File: config.mk
export PLATFORM = asap7
export DESIGN_NAME = float_adder_pipe
export DESIGN_NICKNAME = d
export VERILOG_FILES = /design/src/rtl/float_pkg.sv /design/src/rtl/float_lzc.sv /design/src/rtl/float_adder_pipe.sv
export SDC_FILE = /design/constraint.sdc
export NUM_CORES = 1
export LEC_CHECK = 0
export BUFFER_PORTS_ARGS = -buffer_cell BUFx2_ASAP7_75t_R
export CAP_MARGIN = 20
export CORE_ASPECT_RATIO = 0.75
export CORE_MARGIN = 1
export CORE_UTILIZATION = 55
export CORNER = TC
export DETAILED_ROUTE_END_ITERATION = 8
export GPL_TIMING_DRIVEN = 1
export PLACE_DENSITY = 0.74
export SETUP_SLACK_MARGIN = 50.0
export SKIP_CTS_REPAIR_TIMING = 1
export SLEW_MARGIN = 40
export SYNTH_ARGS = -nofsm -noshare
export SYNTH_HDL_FRONTEND = slang
export SYNTH_SLANG_ARGS = --single-unit
File: constraint.sdc
# times in ps, capacitances in fF
create_clock -name clk -period 820 [get_ports clk]
set_input_delay 164 -clock clk [delete_from_list [all_inputs] [get_ports clk]]
set_output_delay 164 -clock clk [all_outputs]
set_load 1 [all_outputs]
File: src/rtl/float_pkg.sv
// Shared definitions for the pipelined floating-point adder: format widths,
// special-value encodings and the records carried between pipeline stages.
package float_pkg;

    localparam int DEF_EXP_W = 8;
    localparam int DEF_MAN_W = 23;
    localparam int FP_W      = 1 + DEF_EXP_W + DEF_MAN_W;
    localparam int BIAS      = (1 << (DEF_EXP_W - 1)) - 1;
    localparam int EXP_MAX   = 2 * BIAS + 1;
    localparam int SIG_W     = DEF_MAN_W + 1;
    localparam int ALN_W     = SIG_W + 3;
    localparam int SUM_W     = ALN_W + 1;
    localparam int LZC_W     = $clog2(SUM_W + 1);
    localparam int XEXP_W    = DEF_EXP_W + 2;

    localparam logic [DEF_EXP_W-1:0] EXP_ONES       = '1;
    localparam logic [DEF_EXP_W-1:0] COLLAPSE_SHIFT = DEF_EXP_W'(DEF_MAN_W + 3);

    localparam logic [FP_W-1:0] QNAN    = {1'b0, {DEF_EXP_W{1'b1}}, 1'b1, {(DEF_MAN_W-1){1'b0}}};
    localparam logic [FP_W-1:0] POS_INF = {1'b0, {DEF_EXP_W{1'b1}}, {DEF_MAN_W{1'b0}}};
    localparam logic [FP_W-1:0] NEG_INF = {1'b1, {DEF_EXP_W{1'b1}}, {DEF_MAN_W{1'b0}}};

    typedef struct packed {
        logic invalid;
        logic overflow;
        logic underflow;
        logic inexact;
    } flags_t;

    // A result already decided in S1 (NaN, infinity, signed zero) rides along here
    typedef struct packed {
        logic            hit;
        logic [FP_W-1:0] value;
        flags_t          flags;
    } spec_t;

    typedef struct packed {
        logic                 valid;
        spec_t                spec;
        logic                 sign;
        logic                 eff_sub;
        logic [DEF_EXP_W-1:0] exp_l;
        logic [DEF_EXP_W-1:0] diff;
        logic [SIG_W-1:0]     sig_l;
        logic [SIG_W-1:0]     sig_s;
    } s1_t;

    typedef struct packed {
        logic                 valid;
        spec_t                spec;
        logic                 sign;
        logic                 eff_sub;
        logic [DEF_EXP_W-1:0] exp_l;
        logic [ALN_W-1:0]     aln_l;
        logic [ALN_W-1:0]     aln_s;
    } s2_t;

    typedef struct packed {
        logic              valid;
        spec_t             spec;
        logic              sign;
        logic              zero;
        logic [XEXP_W-1:0] exp_n;
        logic [SIG_W-1:0]  man;
        logic              guard;
        logic              rnd;
        logic              sticky;
    } s3_t;

endpackage

File: src/rtl/float_lzc.sv
// Leading-zero counter; an all-zero input reports WIDTH.
module float_lzc #(
    parameter int WIDTH = 28,
    parameter int CNT_W = $clog2(WIDTH + 1)
) (
    input  logic [WIDTH-1:0] value,
    output logic [CNT_W-1:0] count
);

    // Scanning upward lets the highest set bit win without a found flag
    always_comb begin
        count = CNT_W'(WIDTH);
        for (int i = 0; i < WIDTH; i++) begin
            if (value[i]) begin
                count = CNT_W'(WIDTH - 1 - i);
            end
        end
    end

endmodule

File: src/rtl/float_adder_pipe.sv
// Four-stage IEEE-754-style adder/subtractor with valid/ready handshake,
// round-to-nearest-even, flush-to-zero and a single global stall.
module float_adder_pipe
    import float_pkg::*;
#(
    parameter int EXP_W = DEF_EXP_W,
    parameter int MAN_W = DEF_MAN_W
) (
    input  logic                     clk,
    input  logic                     rst,
    input  logic                     in_valid,
    output logic                     in_ready,
    input  logic [EXP_W+MAN_W:0]     a,
    input  logic [EXP_W+MAN_W:0]     b,
    input  logic                     sub,
    output logic                     out_valid,
    input  logic                     out_ready,
    output logic [EXP_W+MAN_W:0]     Out,
    output logic [3:0]               flags
);

    s1_t s1_d, s1_q;
    s2_t s2_d, s2_q;
    s3_t s3_d, s3_q;
    logic [FP_W-1:0] out_d;
    flags_t          flags_d;

    assign in_ready = !out_valid || out_ready;

    logic                           sa, sb, swap;
    logic                           a_nan, b_nan, a_inf, b_inf, a_zero, b_zero;
    logic [DEF_EXP_W-1:0]           ea, eb;
    logic [DEF_MAN_W-1:0]           ma, mb;
    logic [DEF_EXP_W+DEF_MAN_W-1:0] mag_a, mag_b;
    logic [SIG_W-1:0]               sig_a, sig_b;

    assign sa     = a[FP_W-1];
    assign sb     = b[FP_W-1] ^ sub;
    assign ea     = a[FP_W-2 -: DEF_EXP_W];
    assign eb     = b[FP_W-2 -: DEF_EXP_W];
    assign ma     = a[DEF_MAN_W-1:0];
    assign mb     = b[DEF_MAN_W-1:0];
    assign a_zero = (ea == '0);
    assign b_zero = (eb == '0);
    assign a_inf  = (ea == EXP_ONES) && (ma == '0);
    assign b_inf  = (eb == EXP_ONES) && (mb == '0);
    assign a_nan  = (ea == EXP_ONES) && (ma != '0);
    assign b_nan  = (eb == EXP_ONES) && (mb != '0);
    assign mag_a  = a_zero ? '0 : {ea, ma};
    assign mag_b  = b_zero ? '0 : {eb, mb};
    assign sig_a  = a_zero ? '0 : {1'b1, ma};
    assign sig_b  = b_zero ? '0 : {1'b1, mb};
    assign swap   = (mag_b > mag_a);

    // S1: subnormals are already folded to zero above, so the larger magnitude
    // always carries the result sign and subtraction never goes negative
    always_comb begin
        s1_d         = '0;
        s1_d.valid   = in_valid;
        s1_d.sign    = swap ? sb : sa;
        s1_d.eff_sub = sa ^ sb;
        s1_d.exp_l   = swap ? eb : ea;
        s1_d.diff    = swap ? (eb - ea) : (ea - eb);
        s1_d.sig_l   = swap ? sig_b : sig_a;
        s1_d.sig_s   = swap ? sig_a : sig_b;
        if (a_nan || b_nan || (a_inf && b_inf && (sa != sb))) begin
            s1_d.spec.hit           = 1'b1;
            s1_d.spec.value         = QNAN;
            s1_d.spec.flags.invalid = 1'b1;
        end else if (a_inf) begin
            s1_d.spec.hit   = 1'b1;
            s1_d.spec.value = sa ? NEG_INF : POS_INF;
        end else if (b_inf) begin
            s1_d.spec.hit   = 1'b1;
            s1_d.spec.value = sb ? NEG_INF : POS_INF;
        end else if (a_zero && b_zero) begin
            s1_d.spec.hit   = 1'b1;
            s1_d.spec.value = {sa & sb, {(FP_W-1){1'b0}}};
        end
    end

    logic [ALN_W-1:0] aln_s_raw, aln_mask;

    assign aln_s_raw = {s1_q.sig_s, 3'b000};
    assign aln_mask  = (ALN_W'(1) << s1_q.diff) - ALN_W'(1);

    // S2: bits shifted out below the sticky position are ORed back into it
    always_comb begin
        s2_d         = '0;
        s2_d.valid   = s1_q.valid;
        s2_d.spec    = s1_q.spec;
        s2_d.sign    = s1_q.sign;
        s2_d.eff_sub = s1_q.eff_sub;
        s2_d.exp_l   = s1_q.exp_l;
        s2_d.aln_l   = {s1_q.sig_l, 3'b000};
        if (s1_q.diff >= COLLAPSE_SHIFT) begin
            s2_d.aln_s = {{(ALN_W-1){1'b0}}, |s1_q.sig_s};
        end else begin
            s2_d.aln_s = (aln_s_raw >> s1_q.diff)
                       | {{(ALN_W-1){1'b0}}, |(aln_s_raw & aln_mask)};
        end
    end

    logic [SUM_W-1:0] sum, norm;
    logic [LZC_W-1:0] lz;

    assign sum  = s2_q.eff_sub ? ({1'b0, s2_q.aln_l} - {1'b0, s2_q.aln_s})
                               : ({1'b0, s2_q.aln_l} + {1'b0, s2_q.aln_s});
    assign norm = sum << lz;

    float_lzc #(
        .WIDTH (SUM_W),
        .CNT_W (LZC_W)
    ) u_lzc (
        .value (sum),
        .count (lz)
    );

    // S3: the top sum bit is the carry slot, so a zero leading count means +1 on the exponent
    always_comb begin
        s3_d        = '0;
        s3_d.valid  = s2_q.valid;
        s3_d.spec   = s2_q.spec;
        s3_d.sign   = s2_q.sign;
        s3_d.zero   = (sum == '0);
        s3_d.exp_n  = XEXP_W'(s2_q.exp_l) + XEXP_W'(1) - XEXP_W'(lz);
        s3_d.man    = norm[SUM_W-1 -: SIG_W];
        s3_d.guard  = norm[SUM_W-SIG_W-1];
        s3_d.rnd    = norm[SUM_W-SIG_W-2];
        s3_d.sticky = |norm[SUM_W-SIG_W-3:0];
    end

    logic              inc;
    logic [SIG_W:0]    rounded;
    logic [XEXP_W-1:0] exp_r;
    logic [SIG_W-1:0]  man_r;

    assign inc     = s3_q.guard & (s3_q.rnd | s3_q.sticky | s3_q.man[0]);
    assign rounded = {1'b0, s3_q.man} + {{SIG_W{1'b0}}, inc};
    assign exp_r   = s3_q.exp_n + {{(XEXP_W-1){1'b0}}, rounded[SIG_W]};
    assign man_r   = rounded[SIG_W] ? rounded[SIG_W:1] : rounded[SIG_W-1:0];

    // S4: exact cancellation lands on +0; tiny results flush before rounding is considered
    always_comb begin
        out_d   = '0;
        flags_d = '0;
        if (s3_q.spec.hit) begin
            out_d   = s3_q.spec.value;
            flags_d = s3_q.spec.flags;
        end else if (s3_q.zero) begin
            out_d = '0;
        end else if ($signed(s3_q.exp_n) <= 0) begin
            out_d             = {s3_q.sign, {(FP_W-1){1'b0}}};
            flags_d.underflow = 1'b1;
            flags_d.inexact   = 1'b1;
        end else if ($signed(exp_r) >= EXP_MAX) begin
            out_d            = s3_q.sign ? NEG_INF : POS_INF;
            flags_d.overflow = 1'b1;
            flags_d.inexact  = 1'b1;
        end else begin
            out_d           = {s3_q.sign, exp_r[DEF_EXP_W-1:0], man_r[DEF_MAN_W-1:0]};
            flags_d.inexact = s3_q.guard | s3_q.rnd | s3_q.sticky;
        end
    end

    // The whole pipe, bubbles included, moves only when the output slot can take a result
    always_ff @(posedge clk) begin
        if (rst) begin
            s1_q      <= '0;
            s2_q      <= '0;
            s3_q      <= '0;
            out_valid <= 1'b0;
            Out       <= '0;
            flags     <= '0;
        end else if (in_ready) begin
            s1_q      <= s1_d;
            s2_q      <= s2_d;
            s3_q      <= s3_d;
            out_valid <= s3_q.valid;
            Out       <= out_d;
            flags     <= flags_d;
        end
    end

endmodule
; ---- Word-level counts from Yosys, hierarchy flattened
; Cells that the tools add are included.
[totals]
wordCells = 143
inputBits = 69
register_bits = 308
out_inout_bits = 38
[op_classes]
addsub = 9
bitwise_logic = 10
shifts = 3
n_reduce_logical = 21
n_mux = 60
n_eq_ne = 3
order_cmp = 4
[ops]
columns = cell, n
row1 = $mux 32, 7
row2 = $mux 33, 4
row3 = $mux 24, 4
row4 = $mux 5, 16
row5 = $mux 31, 2
row6 = $logic_not 23->1, 2
row7 = $reduce_bool 23->1, 2
row8 = $mux 4, 8
row9 = $gt 31x31->1, 1
row10 = $add 27x27->28, 1
row11 = $logic_not 28->1, 1
row12 = $mux 28, 1
row13 = $shl 28x5->28, 1
row14 = $sub 27x27->28, 1
row15 = $and 27x27->27, 1
row16 = $mux 27, 1
row17 = $or 27x1->27, 1
row18 = $reduce_or 27->1, 1
row19 = $shl 1x8->27 const A, 1
row20 = $shr 27x8->27, 1
row21 = $sub 27x2->27 const B, 1
row22 = $add 24x1->25, 1
row23 = $reduce_or 24->1, 1
row24 = $mux 23, 1
row25 = 20 further kinds, 49

; ---- Depth between registers and ports, before layout
; Gate-level depths: netlist of the first run.
[depth]
ltp_word = 32
ltp_mapped = 23
mapped_depth_nobuf = 20

; ---- Modules after synthesis
; Synthesis of the first run repeated with hierarchy kept, for this count alone.
[hier_totals]
hier_cells = 2431
hier_area_um2 = 282.896
[modules_own_cells]
columns = module, n_inst, area_each_um2, cells_per_inst
row1 = float_adder_pipe, 1, 277.516, 2369
row2 = float_lzc, 1, 5.380, 62

; ---- Worst setup path after synthesis of the first run
; No wires, ideal clock.
[synth_path]
kind = reg-to-reg
start = register s2_q[4] in the netlist's numbering
end = register s3_q[34] in the netlist's numbering
setup_slack_ps = 54.8
t_arrival_ps = 758.8
required_ps = 813.6
path_stages_with_launch = 24
period_less_slack_ps = 765.2
setup_time_ps = 6.4
path_cell_list = DFFHQNx1 -> BUFx2 -> XNOR2x2 -> OA211x2 -> OA211x2 -> OA211x2 -> BUFx2 -> AO211x2 -> AND4x1 -> AO21x1 -> XOR2x2 -> OR3x1 -> AO211x2 -> NAND2x1 -> BUFx2 -> BUFx2 -> XNOR2x2 -> AND2x2 -> FAx1 -> MAJx2 -> OA22x2 -> AND5x1 -> OA21x2 -> NOR2x1
[synth_via]
elab_chain_cells = 27
elab_cells_between_ends = 28
[synth_lines]
columns = element, line
row1 = "start, declared", float_adder_pipe.sv:23  ; s2_t s2_d, s2_q;
row2 = "start signal, assigned", float_adder_pipe.sv:170  ; s2_q <= '0;
row3 = "start signal, assigned", float_adder_pipe.sv:177  ; s2_q <= s2_d;
row4 = $add 27x27->28 / $sub 27x27->28 (equally long branches), "float_adder_pipe.sv:108, float_adder_pipe.sv:107"
row5 = $mux 28 *, float_adder_pipe.sv:107  ; assign sum = s2_q.eff_sub ? ({1'b0, s2_q.aln_l} - {1'b0, s2_q.aln_s})
row6 = $mux 4 (8 in a row), float_lzc.sv:14  ; if (value[i]) begin
row7 = $mux 5 (15 in a row), float_lzc.sv:14
row8 = $mux 5 *, float_lzc.sv:14
row9 = $sub 9x5->10 *, float_adder_pipe.sv:126  ; s3_d.exp_n = XEXP_W'(s2_q.exp_l) + XEXP_W'(1) - XEXP_W'(lz);
row10 = "end signal, assigned", float_adder_pipe.sv:171  ; s3_q <= '0;
row11 = "end signal, assigned", float_adder_pipe.sv:178  ; s3_q <= s3_d;
row12 = "end, declared", float_adder_pipe.sv:24  ; s3_t s3_d, s3_q;
; Mark *: on every way between the ends. The rest lies on a longest branch, timed or not.
; A chain may end at the register's enable or synchronous reset.

; ---- Worst setup path after layout of the first run
[layout_path]
start = register s2_q[4] in the netlist's numbering
end = register s3_q[23] in the netlist's numbering
[layout_via]
elab_chain_cells = 27
elab_cells_between_ends = 28
[layout_lines]
columns = element, line
row1 = $add 27x27->28 / $sub 27x27->28 (equally long branches), "float_adder_pipe.sv:108, float_adder_pipe.sv:107"
row2 = $mux 28 *, float_adder_pipe.sv:107
row3 = $mux 4 (8 in a row), float_lzc.sv:14
row4 = $mux 5 (16 in a row), float_lzc.sv:14
row5 = $shl 28x5->28 *, float_adder_pipe.sv:109  ; assign norm = sum << lz;
; Marks and branches as above.

==> results.json, run 1 <==
{
  "status": "completed",
  "cts_tree": "done",
  "synthTopCellsByArea": "DFFHQNx1 (23%), OA211x2 (7.8%), NAND2x1 (7.5%)",
  "synth_nets": 2417,
  "drt_pass1_iterations": 4,
  "drive_gt1_share_pct": 36.82,
  "grt_pass1_vias": 19000,
  "clock-root-buffer": "BUFx8",
  "io_buffers": 106,
  "wl_per_cell_um": 2.538,
  "placed_area_um2": 283.2,
  "grt_overflow_total": 0,
  "clk_path_buf_depth": 3,
  "setup_viol": 0,
  "io_pins": 107,
  "vias_per_cell": 8.798,
  "syn_area_um2": 278.1,
  "worstMarginPinSlew_ps": 187.1,
  "num_vias": 22160,
  "place_ws_ps": 49.73,
  "clock_sinks": 218,
  "path_max_fanout": 46,
  "finalHoldViolations": 0,
  "async_reset_ff_share_pct": 0,
  "finalPower_mw": 1.693,
  "p_leak_nw": 247.4,
  "track_usage_pct": 12.39,
  "fin_util_pct": 58.36,
  "fmax_mhz": 1320,
  "yosysMostFrequentCell": "NAND2x1",
  "clk_latency_ps": 86,
  "grt_start_max_net_pins": 105,
  "synth_top_area_cell": "DFFHQNx1",
  "timing.final.ws_setup_ps": 62.48,
  "cts.reportedPaths.clkPinSlew_ps": 19,
  "critPathRequiredTime_ps": 897,
  "drv_cap": 0,
  "setup_tns_ps": 0,
  "numCtsBuffers": 14,
  "worstPathArrival_ps": 835,
  "worst_hold_slack_ps": 51.70,
  "die-area_um2": 600.6,
  "final_antenna_net_count": 0,
  "synth_top_cell_area_share_pct": 22.85,
  "core_um2": 496.9,
  "cp-start-kind": "flop",
  "dieWidth_um": 27.97,
  "dpl.cell_count": 2492,
  "fin_cells": 2519,
  "cts_max_level": 1,
  "hold_path.class": "reg2reg",
  "layout.nets": 2405,
  "final_cell_area_um2": 290.0,
  "grt_pass1_wl_mm": 9.920,
  "avgSynthCellArea_um2": 0.1186,
  "finalCritPeriodShare_pct": 92.38,
  "globalplace.congestion": 0.6295,
  "die_y_um": 21.48,
  "synthFlopType": "DFFHQNx1",
  "area_delta_synth_final_pct": 4.251,
  "yosysSeqAreaShare_pct": 22.85,
  "end_kind": "flop",
  "drc": 0,
  "synthesis.instances": 2345,
  "crit_type": "reg2reg",
  "peakVddDrop_v": 0.002414,
  "ys_types": 41,
  "finClkSkew_ps": 9.092,
  "power_density_nw_per_um2": 5839,
  "ys_top_cells_by_count": "NAND2x1 (238), DFFHQNx1 (218), INVx1 (205)",
  "nFillCells": 2621,
  "antenna_cells": 0,
  "hpwl_mm": 4.919,
  "rsz0062_at_grt": "false",
  "yosys_warnings": 1,
  "final_max_slew_viol_count": 0,
  "wl_mm": 6.392,
  "initial_core_util_pct": 55.98,
  "max_slew_margin_pct": 41.52,
  "drtIter0Drc": 697,
  "synth-seq-cells": 218,
  "core.rowCount": 71,
  "period_needed_ps": 757.5
}
## report_power, final
part           internal (mW)  total, mW  leakage, nW  switching, mW
registers              0.403      0.463         49.0         0.0599
logic                  0.460      0.968          189          0.507
clock network          0.137      0.262         9.01          0.125
total                   1.00       1.69          247          0.692
## critical path: stages (launching register included)
cell      delay (ps)
DFFHQNx1          86
FAx1              56
AO221x1           53
AO32x1            41
OR3x1             21
AND5x1            62
OAI21x1           18
OA211x2           34
OA211x2           33
OA211x2           32
OR5x1             52
NAND2x1           26
BUFx6f            36
AOI211x1          44
AO21x1            29
AO22x1            35
OA211x2           36
OA211x2           31
## cell families after synthesis
logic type	count (synthesis)	share of synthesized area [%]
xor+xnor	106	6.112
buf+inv	380	7.831
fa+ha+maj	52	2.532
flops	218	22.85
compound gates	775	33.96
simple gates	814	26.71
## registers in the layout, summed over array words and instances (netlist names)
signal	cells
Out	32
s3_q	44
flags	4
s1_q	47
aln_s_raw	24
s2_q	66
out_valid	1
## final timing paths
kind,startpoint,end,slack [ps],cells past startpoint
worst max-delay path,s2_q[4],s3_q[23],62,17
worst min-delay path,Out[2],Out[2],52,1
worst max register to register,s2_q[4],s3_q[23],62,17
worst min register to register,Out[2],Out[2],52,1
## cell usage in the layout, fill, tap and decap left out, drive strengths merged, types with 4 or more instances in the layout
cell / instances
AND2: 154
AND3: 64
AND4: 33
AND5: 11
AO21: 175
AO211: 15
AO22: 27
AO221: 35
AO31: 5
AO32: 38
AOI21: 43
AOI211: 49
AOI22: 4
AOI221: 5
BUF: 164
DFFHQN: 218
INV: 209
MAJ: 49
NAND2: 238
NAND3: 9
NOR2: 103
NOR3: 9
OA21: 76
OA211: 186
OA22: 12
OA222: 4
OA31: 7
OAI21: 44
OAI22: 40
OR2: 63
OR3: 81
OR4: 31
OR5: 18
XNOR2: 70
XOR2: 36
## per-layer routing
metal	wire length [um]	share of wire, %	vias up	GRT usage [%]
M7	0	0	-	0
M6	0	0	0	0
M5	108	1.7	0	1.423
M4	840	13	115	3.673
M3	2896	45	1608	23.04
M2	2545	40	12070	32.22
M1	-	-	8373	-
## cell type report
class / count / area (um2) / share of cell area (%)
Clock buffer: 17 / 5.016 / 1.730
Inverter: 205 / 9.040 / 3.117
Tap cell: 178 / 5.190 / 1.790
Clock inverter: 7 / 1.443 / 0.4978
Sequential cell: 218 / 63.58 / 21.93
Timing Repair Buffer: 147 / 12.80 / 4.415
Multi-Input combinational cell: 1747 / 192.9 / 66.52
Power figures use the tool's default switching activity.
==> run 2, diff against run 1 <==
--- a/config.mk
+++ b/config.mk
@@ -5,15 +5,15 @@
 export SDC_FILE = /design/constraint.sdc
 export NUM_CORES = 1
 export LEC_CHECK = 0
-export BUFFER_PORTS_ARGS = -buffer_cell BUFx2_ASAP7_75t_R
 export CAP_MARGIN = 20
 export CORE_ASPECT_RATIO = 0.75
 export CORE_MARGIN = 1
 export CORE_UTILIZATION = 55
 export CORNER = TC
 export DETAILED_ROUTE_END_ITERATION = 8
+export DONT_BUFFER_PORTS = 1
 export GPL_TIMING_DRIVEN = 1
-export PLACE_DENSITY = 0.74
+export PLACE_DENSITY = 0.78
 export SETUP_SLACK_MARGIN = 50.0
 export SKIP_CTS_REPAIR_TIMING = 1
 export SLEW_MARGIN = 40
==> results.json, run 2 (synthesized netlist as in run 1, its figures left out) <==
{
  "grt_overflow_total": 0,
  "path_cells": "OR5x1 > OR5x1 > OR4x1 > OR5x1 > OR5x1 > OR3x1 > OR2x2 > OR3x1 > OR3x1 > OR3x1 > OR3x1 > OA21x2 > NAND2x1 > OA211x2 > OAI21x1 > OA211x2",
  "worst_hold_slack_ps": 52.22,
  "final_cell_mix": "NAND2x1 (238), DFFHQNx1 (216), INVx1 (203)",
  "setup_tns_ps": 0,
  "antenna_cells": 0,
  "end_kind": "flop",
  "regMostFlops": "s2_q",
  "io_buffers": 0,
  "pwr-share-seq_pct": 28.4,
  "nFillCells": 2483,
  "clk_latency_ps": 85,
  "worstMarginPinSlew_ps": 173.6,
  "cts_tree": "done",
  "finalHoldViolations": 0,
  "worstReg2RegStart": "s3_q[6]",
  "highest_layer": "M5",
  "clock_sinks": 218,
  "final_max_slew_viol_count": 0,
  "cts_max_level": 1,
  "grt_start_max_net_pins": 134,
  "fmax_mhz": 1326,
  "drive_gt1_share_pct": 33.78,
  "p_int_mw": 0.9694,
  "setup_viol": 0,
  "core.rowCount": 71,
  "critical_path.slowest_cell": "OR5x1",
  "cp-start-kind": "flop",
  "finalCritPeriodShare_pct": 91.98,
  "area_delta_synth_final_pct": 0.9121,
  "switching_power_mw": 0.6677,
  "clock-root-buffer": "BUFx8",
  "status": "completed",
  "m3WireLength_mm": 2.827,
  "reg_top3": "s2_q x66, s1_q x47, s3_q x44",
  "peakVddDrop_v": 0.003388,
  "hold_path.class": "reg2reg",
  "dieWidth_um": 27.97,
  "grt_pass1_wl_mm": 9.700,
  "max_slew_margin_pct": 45.75,
  "clock_power_share_pct": 14.2,
  "hold_end": "Out[3]",
  "critPathRequiredTime_ps": 897,
  "grt_pass1_vias": 18550,
  "initial_core_util_pct": 55.98,
  "largest_register_ffs": 66,
  "mostFrequentLayoutCell": "NAND2x1",
  "worstReg2RegEnd": "Out[24]",
  "globalplace.congestion": 0.6365,
  "finClkSkew_ps": 8.171,
  "drc": 0,
  "swShare_pct": 40.78,
  "cp_slowest_stage_delay_ps": 63,
  "core_um2": 496.9,
  "cts.reportedPaths.clkPinSlew_ps": 18,
  "r2r_cells": 16,
  "die_y_um": 21.48,
  "die-area_um2": 600.6,
  "final_antenna_net_count": 0,
  "layout.nets": 2297,
  "crit_type": "reg2reg",
  "cpMostUsedCell": "OR3x1",
  "period_needed_ps": 754.2,
  "r2r_slack_ps": 66,
  "m4WireLength_um": 867,
  "hold_depth": 1,
  "holdCritStartpoint": "Out[3]",
  "drtIter0Drc": 610,
  "numCtsBuffers": 13,
  "clk_path_buf_depth": 3,
  "rsz0062_at_grt": "false",
  "p_leak_nw": 236.2,
  "wl_mm": 6.273,
  "drv_cap": 0,
  "power_density_nw_per_um2": 5833,
  "vias_per_cell": 8.955,
  "track_usage_pct": 12.09,
  "wl_per_cell_um": 2.603,
  "hpwl_mm": 4.841,
  "worstPathArrival_ps": 832,
  "io_pins": 107,
  "num_vias": 21580,
  "combPwrFrac_pct": 57.4,
  "wl_m2_mm": 2.432,
  "drt_pass1_iterations": 4,
  "path_max_fanout": 8
}
## run 2: metrics by stage
stage          instances  worst slack (ps)  power (mW)  cell area [um2]  utilization (%)
2_1_floorplan       2345             54.83       1.311            278.1                -
3_3_place_gp        2375             58.11       1.386            273.4            55.02
3_5_place_dp        2380             47.06       1.395            274.5            55.23
4_1_cts             2402             41.84       1.620            279.4            56.24
5_1_grt             2410             49.71       1.684            280.7            56.49
6_report            2410             65.78       1.637            280.7            56.49
## run 2: layout make-up
class | count | area (um2) | area share, %
flip-flops and latches | 218 | 63.60 | 22.66
multi-input cells | 1747 | 192.9 | 68.72
inverters | 205 | 9.025 | 3.215
clock buffers | 17 | 4.476 | 1.595
well taps | 178 | 5.190 | 1.849
clock inverters | 5 | 0.5103 | 0.1818
repair buffers | 40 | 4.986 | 1.777
## run 2: critical path: cells and delay by family, from the launching register on
family	cells	cell delay (ps)
AOI/OAI and AO/OA	4	130
DFF	1	62
and+or+nand+nor	12	551
## run 2: worst max path at each step
stage                        from       end  slack [ps]
after global placement    s3_q[3]   Out[20]          58
after detailed placement  s3_q[3]   Out[20]          47
after floorplan           s2_q[4]  s3_q[34]          55
final                     s3_q[6]   Out[24]          66
after global routing      s2_q[3]  s3_q[23]          50
after CTS                 s3_q[3]   Out[20]          42
## run 2: routing by layer
| metal | vias up | global-route usage (%) |
|---|---|---|
| M1 | 8156 | - |
| M2 | 11650 | 31.35 |
| M3 | 1652 | 22.67 |
| M4 | 121 | 3.064 |
| M5 | 0 | 1.767 |
| M6 | 0 | 0 |
| M7 | - | 0 |
## run 2: power by group through the flow
stage / Combinational [mW] / Sequential (mW) / Clock (mW)
2_1_floorplan: 0.853 / 0.457 / 0
3_3_place_gp: 0.911 / 0.474 / 0
3_5_place_dp: 0.919 / 0.476 / 0
4_1_cts: 0.921 / 0.465 / 0.233
5_1_grt: 0.974 / 0.468 / 0.242
6_report: 0.941 / 0.465 / 0.232
